<file path="src/rtl/psum_acc_tree_if.sv">
// Beat-in / group-sum-out handshake bundle for psum_acc_tree.
// Widths come from the same three parameters the block uses.
interface psum_acc_tree_if #(
  parameter int N_IN  = 9,
  parameter int IN_W  = 25,
  parameter int ACC_W = 32
);
  logic                    in_valid;
  logic                    in_ready;
  logic [N_IN*IN_W-1:0]    in_data;
  logic                    in_first;
  logic                    in_last;
  logic                    out_valid;
  logic                    out_ready;
  logic signed [ACC_W-1:0] out_sum;
  logic                    ovf;

  modport master (
    output in_valid, in_data, in_first, in_last, out_ready,
    input  in_ready, out_valid, out_sum, ovf
  );

  modport slave (
    input  in_valid, in_data, in_first, in_last, out_ready,
    output in_ready, out_valid, out_sum, ovf
  );
endinterface

</file>
<file path="src/rtl/psum_acc_tree.sv">
// Signed N_IN-lane adder tree feeding a group accumulator; PSUM_SAT_EN selects saturating accumulation with sticky ovf.
// Latency $clog2(N_IN)+1 cycles from in_last to out_valid; out_valid && !out_ready freezes every stage and drops in_ready.
module psum_acc_tree #(
  parameter int N_IN  = 9,
  parameter int IN_W  = 25,
  parameter int ACC_W = 32
) (
  input logic            clk,
  input logic            rst_n,
  psum_acc_tree_if.slave bus
);

  localparam int L  = $clog2(N_IN);
  localparam int TW = IN_W + L;

  // Operand count entering tree stage k.
  function automatic int cnt_at(input int k);
    int c;
    c = N_IN;
    for (int i = 0; i < k; i++) c = (c + 1) / 2;
    return c;
  endfunction

  logic stall;
  logic in_xfer;
  logic out_valid_q;
  logic ovf_q;
  logic signed [ACC_W-1:0] out_sum_q;

  assign stall        = out_valid_q && !bus.out_ready;
  assign in_xfer      = bus.in_valid && !stall;
  assign bus.in_ready = !stall;

  for (genvar k = 0; k < L; k++) begin : g_stg
    localparam int NI = cnt_at(k);
    localparam int NO = (NI + 1) / 2;
    localparam int WI = IN_W + k;

    logic signed [WI-1:0] opnd  [NI];
    logic signed [WI:0]   sum_d [NO];
    logic signed [WI:0]   sum_q [NO];
    logic                 src_vld;
    logic                 src_first;
    logic                 src_last;
    logic                 vld_q;
    logic                 first_q;
    logic                 last_q;

    if (k == 0) begin : g_src
      for (genvar i = 0; i < NI; i++) begin : g_ln
        assign opnd[i] = bus.in_data[i*IN_W +: IN_W];
      end
      assign src_vld   = in_xfer;
      assign src_first = bus.in_first;
      assign src_last  = bus.in_last;
    end else begin : g_src
      for (genvar i = 0; i < NI; i++) begin : g_ln
        assign opnd[i] = g_stg[k-1].sum_q[i];
      end
      assign src_vld   = g_stg[k-1].vld_q;
      assign src_first = g_stg[k-1].first_q;
      assign src_last  = g_stg[k-1].last_q;
    end

    // Each stage grows by one bit, so pairwise sums never overflow.
    for (genvar o = 0; o < NO; o++) begin : g_add
      if (2*o + 1 < NI) begin : g_pair
        assign sum_d[o] = {opnd[2*o][WI-1], opnd[2*o]} + {opnd[2*o+1][WI-1], opnd[2*o+1]};
      end else begin : g_pass
        assign sum_d[o] = {opnd[2*o][WI-1], opnd[2*o]};
      end
    end

    always_ff @(posedge clk or negedge rst_n) begin
      if (!rst_n) begin
        vld_q   <= 1'b0;
        first_q <= 1'b0;
        last_q  <= 1'b0;
      end else if (!stall) begin
        vld_q   <= src_vld;
        first_q <= src_first;
        last_q  <= src_last;
      end
    end

    always_ff @(posedge clk) begin
      if (!stall) sum_q <= sum_d;
    end
  end

  logic signed [TW-1:0]    tree_res;
  logic                    tree_vld;
  logic                    tree_first;
  logic                    tree_last;
  logic signed [ACC_W-1:0] res_ext;
  logic signed [ACC_W-1:0] base;
  logic signed [ACC_W-1:0] acc_q;
  logic signed [ACC_W-1:0] acc_nxt;

  assign tree_res   = g_stg[L-1].sum_q[0];
  assign tree_vld   = g_stg[L-1].vld_q;
  assign tree_first = g_stg[L-1].first_q;
  assign tree_last  = g_stg[L-1].last_q;
  assign res_ext    = ACC_W'(tree_res);
  assign base       = tree_first ? '0 : acc_q;

`ifdef PSUM_SAT_EN
  logic signed [ACC_W:0] wide;
  logic                  sat_hit;

  assign wide    = {base[ACC_W-1], base} + {res_ext[ACC_W-1], res_ext};
  assign sat_hit = wide[ACC_W] ^ wide[ACC_W-1];

  always_comb begin
    acc_nxt = wide[ACC_W-1:0];
    if (sat_hit) acc_nxt = wide[ACC_W] ? {1'b1, {(ACC_W-1){1'b0}}} : {1'b0, {(ACC_W-1){1'b1}}};
  end

  always_ff @(posedge clk or negedge rst_n) begin
    if (!rst_n)                             ovf_q <= 1'b0;
    else if (!stall && tree_vld && sat_hit) ovf_q <= 1'b1;
  end
`else
  assign acc_nxt = base + res_ext;
  assign ovf_q   = 1'b0;
`endif

  // A closing beat publishes the sum and clears acc so the next group starts from zero.
  always_ff @(posedge clk or negedge rst_n) begin
    if (!rst_n) begin
      acc_q       <= '0;
      out_sum_q   <= '0;
      out_valid_q <= 1'b0;
    end else if (!stall) begin
      out_valid_q <= tree_vld && tree_last;
      if (tree_vld) begin
        if (tree_last) begin
          out_sum_q <= acc_nxt;
          acc_q     <= '0;
        end else begin
          acc_q     <= acc_nxt;
        end
      end
    end
  end

  assign bus.out_valid = out_valid_q;
  assign bus.out_sum   = out_sum_q;
  assign bus.ovf       = ovf_q;

endmodule

</file>
<file path="src/flat_wrapper.sv">
// flat-port wrapper written by rule: the top's interface ports become plain ports
module psum_acc_tree_flat 
#(
  parameter int N_IN  = 9,
  parameter int IN_W  = 25,
  parameter int ACC_W = 32
)
  (clk, rst_n, bus_in_valid, bus_in_data, bus_in_first, bus_in_last, bus_out_ready, bus_in_ready, bus_out_valid, bus_out_sum, bus_ovf);
  psum_acc_tree_if #(.N_IN(N_IN), .IN_W(IN_W), .ACC_W(ACC_W)) bus_i ();
  input logic clk;
  input logic rst_n;
  input wire logic [$bits(bus_i.in_valid)-1:0] bus_in_valid;
  input wire logic [$bits(bus_i.in_data)-1:0] bus_in_data;
  input wire logic [$bits(bus_i.in_first)-1:0] bus_in_first;
  input wire logic [$bits(bus_i.in_last)-1:0] bus_in_last;
  input wire logic [$bits(bus_i.out_ready)-1:0] bus_out_ready;
  output wire logic [$bits(bus_i.in_ready)-1:0] bus_in_ready;
  output wire logic [$bits(bus_i.out_valid)-1:0] bus_out_valid;
  output wire logic [$bits(bus_i.out_sum)-1:0] bus_out_sum;
  output wire logic [$bits(bus_i.ovf)-1:0] bus_ovf;
  assign bus_i.in_valid = bus_in_valid;
  assign bus_i.in_data = bus_in_data;
  assign bus_i.in_first = bus_in_first;
  assign bus_i.in_last = bus_in_last;
  assign bus_i.out_ready = bus_out_ready;
  assign bus_in_ready = bus_i.in_ready;
  assign bus_out_valid = bus_i.out_valid;
  assign bus_out_sum = bus_i.out_sum;
  assign bus_ovf = bus_i.ovf;
  psum_acc_tree #(.N_IN(N_IN), .IN_W(IN_W), .ACC_W(ACC_W)) u_core (.clk(clk), .rst_n(rst_n), .bus(bus_i));
endmodule
</file>
<file path="config.mk">
export PLATFORM = ihp-sg13g2
export DESIGN_NAME = psum_acc_tree_flat
export DESIGN_NICKNAME = d
export VERILOG_FILES = /design/src/rtl/psum_acc_tree_if.sv /design/src/rtl/psum_acc_tree.sv /design/src/flat_wrapper.sv
export SDC_FILE = /design/constraint.sdc
export NUM_CORES = 1
export LEC_CHECK = 0
export BUFFER_PORTS_ARGS = -buffer_cell sg13g2_buf_2
export CAP_MARGIN = 20
export CORE_MARGIN = 24
export CORE_UTILIZATION = 35
export CTS_CLUSTER_SIZE = 6
export DETAILED_ROUTE_END_ITERATION = 7
export GPL_TIMING_DRIVEN = 0
export MAX_ROUTING_LAYER = Metal4
export PLACE_DENSITY_LB_ADDON = 0.25
export SETUP_SLACK_MARGIN = 0.02
export SLEW_MARGIN = 5
export SYNTH_ARGS = -nofsm -noshare
export SYNTH_HDL_FRONTEND = slang
export SYNTH_SLANG_ARGS = --single-unit
export TNS_END_PERCENT = 1
</file>
<file path="constraint.sdc">
create_clock -name clk -period 4.1 [get_ports clk]
set_input_delay 0.41 -clock clk [delete_from_list [all_inputs] [get_ports clk]]
set_output_delay 0.41 -clock clk [all_outputs]
set_load 0.02 [all_outputs]
</file>
==> results.json <==
{
  "post_cts_resize_count": 0,
  "hp-class": "in -> reg",
  "drive_gt1_share_pct": 8.27,
  "clock_path_buffers": 3,
  "drt-total-wl_um": 110000,
  "antenna_found_initial": 0,
  "netlist_area_mm2": 0.0482,
  "synthFlopType": "dfrbpq_1",
  "startpoint_type": "register",
  "drv_cap": 0,
  "synthTopCellsByCount": "o21ai_1, buf_1, dfrbpq_1",
  "syn_to_final_growth_pct": 17.1,
  "dr.pass1.iters": 4,
  "antenna_cells": 0,
  "finalSetupViolCount": 0,
  "rows": 97,
  "drcViolationCount": 0,
  "grt.total_usage_pct": 11.1,
  "leakage_nw": 5260,
  "drt_iter0_markers": 1055,
  "overflow": 0,
  "worst-setup-path-type": "reg -> reg",
  "layout_setup_ws_ps": 790,
  "viasPerCell": 5.65,
  "vias": 23200,
  "yosysUniqueCellTypes": 40,
  "clk_latency_ps": 330,
  "fin_nets": 4342,
  "place_area_mm2": 0.0528,
  "cts_tree": "done",
  "cts_buffers": 79,
  "tap_cells": 0,
  "p_total_mw": 20.8,
  "drv_fanout": 1,
  "fmax_ghz": 0.302,
  "wl_per_cell_um": 26.8,
  "arrival_ps": 3510,
  "avgSynthCellArea_um2": 14.0,
  "pre_cts_ws_ps": 616,
  "powerDensity_mw_per_mm2": 369,
  "synth_area_leaders": "dfrbpq_1, xnor2_1, o21ai_1",
  "yosys.cell_count.top_type": "o21ai_1",
  "fin_skew_ps": 8.67,
  "hpwlAfterDp_um": 91200,
  "gp_congestion": 0.639,
  "drtAntennaViolNets": 0,
  "synth_seq_cells": 367,
  "dieArea_mm2": 0.176,
  "period_needed_ps": 3310,
  "clock-sinks": 367,
  "netlist.area_leader.share_pct": 37.3,
  "io_buffer_count": 166,
  "first_global_vias": 23600,
  "cp.required_ps": 4300,
  "tightestPinTransition_ps": 408,
  "cts_setup_buffers": 0,
  "fin_area_mm2": 0.0565,
  "tns_ps": 0,
  "peakVddDrop_v": 0.00770,
  "grt_pass1_wl_um": 165000,
  "cp_max_fo": 8,
  "finalCritPeriodShare_pct": 80.7,
  "violations": "fanout limit",
  "ys_warn_count": 1,
  "ios": 266,
  "seq_area_frac_synth_pct": 37.3,
  "status": "complete, but fails checks",
  "root_buffer": "buf_16",
  "cts_hold_buf": 0,
  "setup.worst_path.end_class": "register",
  "report.final.slew_viol_count": 0,
  "yosysTopAreaCell": "dfrbpq_1",
  "netlist_instances": 3445,
  "core_mm2": 0.136,
  "cts.clk_slew.worst_paths_ps": 20,
  "dieWidth_um": 419,
  "slew_headroom_pct": 83.7,
  "hold_viol_final": 0,
  "grt_max_degree": 17,
  "die_h_um": 419,
  "hold_slack_ps": 271,
  "initial_utilization_pct": 35.5,
  "cts_max_level": 4,
  "rsz0062_at_grt": "false"
}
==> power breakdown <==
group / internal [mW] / switching, mW
Sequential: 7.11 / 0.443
Clock: 2.87 / 1.29
Combinational: 3.77 / 5.35
Total: 13.8 / 7.09
==> critical path, stage by stage, from the launching register on <==
cell and delay (ps):
dfrbpq_1 160, buf_1 150, buf_2 140, buf_1 190, buf_2 160, buf_1 220, buf_2 150, buf_1 170
buf_1 130, buf_1 190, buf_1 200, buf_1 280, buf_1 230, buf_2 160, buf_1 280, nor2b_1 100
xnor2_1 170, o21ai_1 100
==> metrics by stage <==
step	util (%)	instances
after CTS	41.5	4113
after detailed placement	38.8	4030
after global placement	38.1	3900
final	41.5	4113
after floorplan	-	3734
after global routing	41.5	4113
==> final timing paths <==
check,start,depth (start not counted),to,slack (ps)
setup / recovery,u_core.g_stg[3].first_q$_DFFE_PN0N_,17,u_core.bus.out_sum[0]$_DFFE_PN0P_,790
max in group asynchronous,rst_n,5,u_core.g_stg[3].vld_q$_DFFE_PN0N_,2740
setup reg to reg,u_core.g_stg[3].first_q$_DFFE_PN0N_,17,u_core.bus.out_sum[0]$_DFFE_PN0P_,790
hold reg to reg,u_core.bus.out_sum[5]$_DFFE_PN0P_,2,u_core.bus.out_sum[5]$_DFFE_PN0P_,280
hold / removal,bus_in_data[219],2,u_core.g_stg[0].sum_q[19]$_DFFE_PN_,270
min in group asynchronous,rst_n,2,u_core.acc_q[7]$_DFFE_PN0P_,430
==> cells in the final DEF (no fill, tap or decap), types with 61 or more instances in the layout <==
cell type,count
tiehi,290
nor2_1,340
buf_2,200
a21oi_1,281
mux2_1,87
o21ai_1,406
and2_1,61
nand3_1,62
buf_16,82
a21o_1,75
buf_1,520
nand2_1,327
a22oi_1,61
inv_1,120
xnor2_1,361
dfrbpq_1,367
xor2_1,115
==> metal layers <==
metal	vias up	GRT usage, %	wire length (um)
Metal1	12700	-	-
Metal2	10300	19.3	58300
Metal3	302	13.3	50100
Metal4	0	0.0661	1970
Metal5	-	-	0
==> cell type report <==
type	instances	area, um^2
fill	8595	79600
multi-input combinational	2500	25800
sequential	367	18000
buffer	457	3740
clock buffer	81	3670
timing repair buffer	296	2450
tie	291	2110
inverter	119	648
clock inverter	2	16.3
==> sequential cells by signal, indices dropped and copies added (netlist names) <==
signal and count:
u_core.g_stg.sum_q 290, u_core.g_stg.first_q 4, u_core.bus.out_valid 1, u_core.acc_q 32
u_core.g_stg.last_q 4, u_core.g_stg.vld_q 4, u_core.bus.out_sum 32
==> cells by family (layout without fill, tap and decap cells) <==
kind of cell	after synthesis	in the layout	share of synthesized area [%]
AO/OA/AOI/OAI	877	877	17.9
XOR/XNOR	476	476	14.3
buffers and inverters	576	955	9.10
flip-flops	367	367	37.3
multiplexers	87	87	3.27
other	2	291	0.0301
AND/OR/NAND/NOR	1060	1060	18.1
Power figures use the tool's default switching activity.
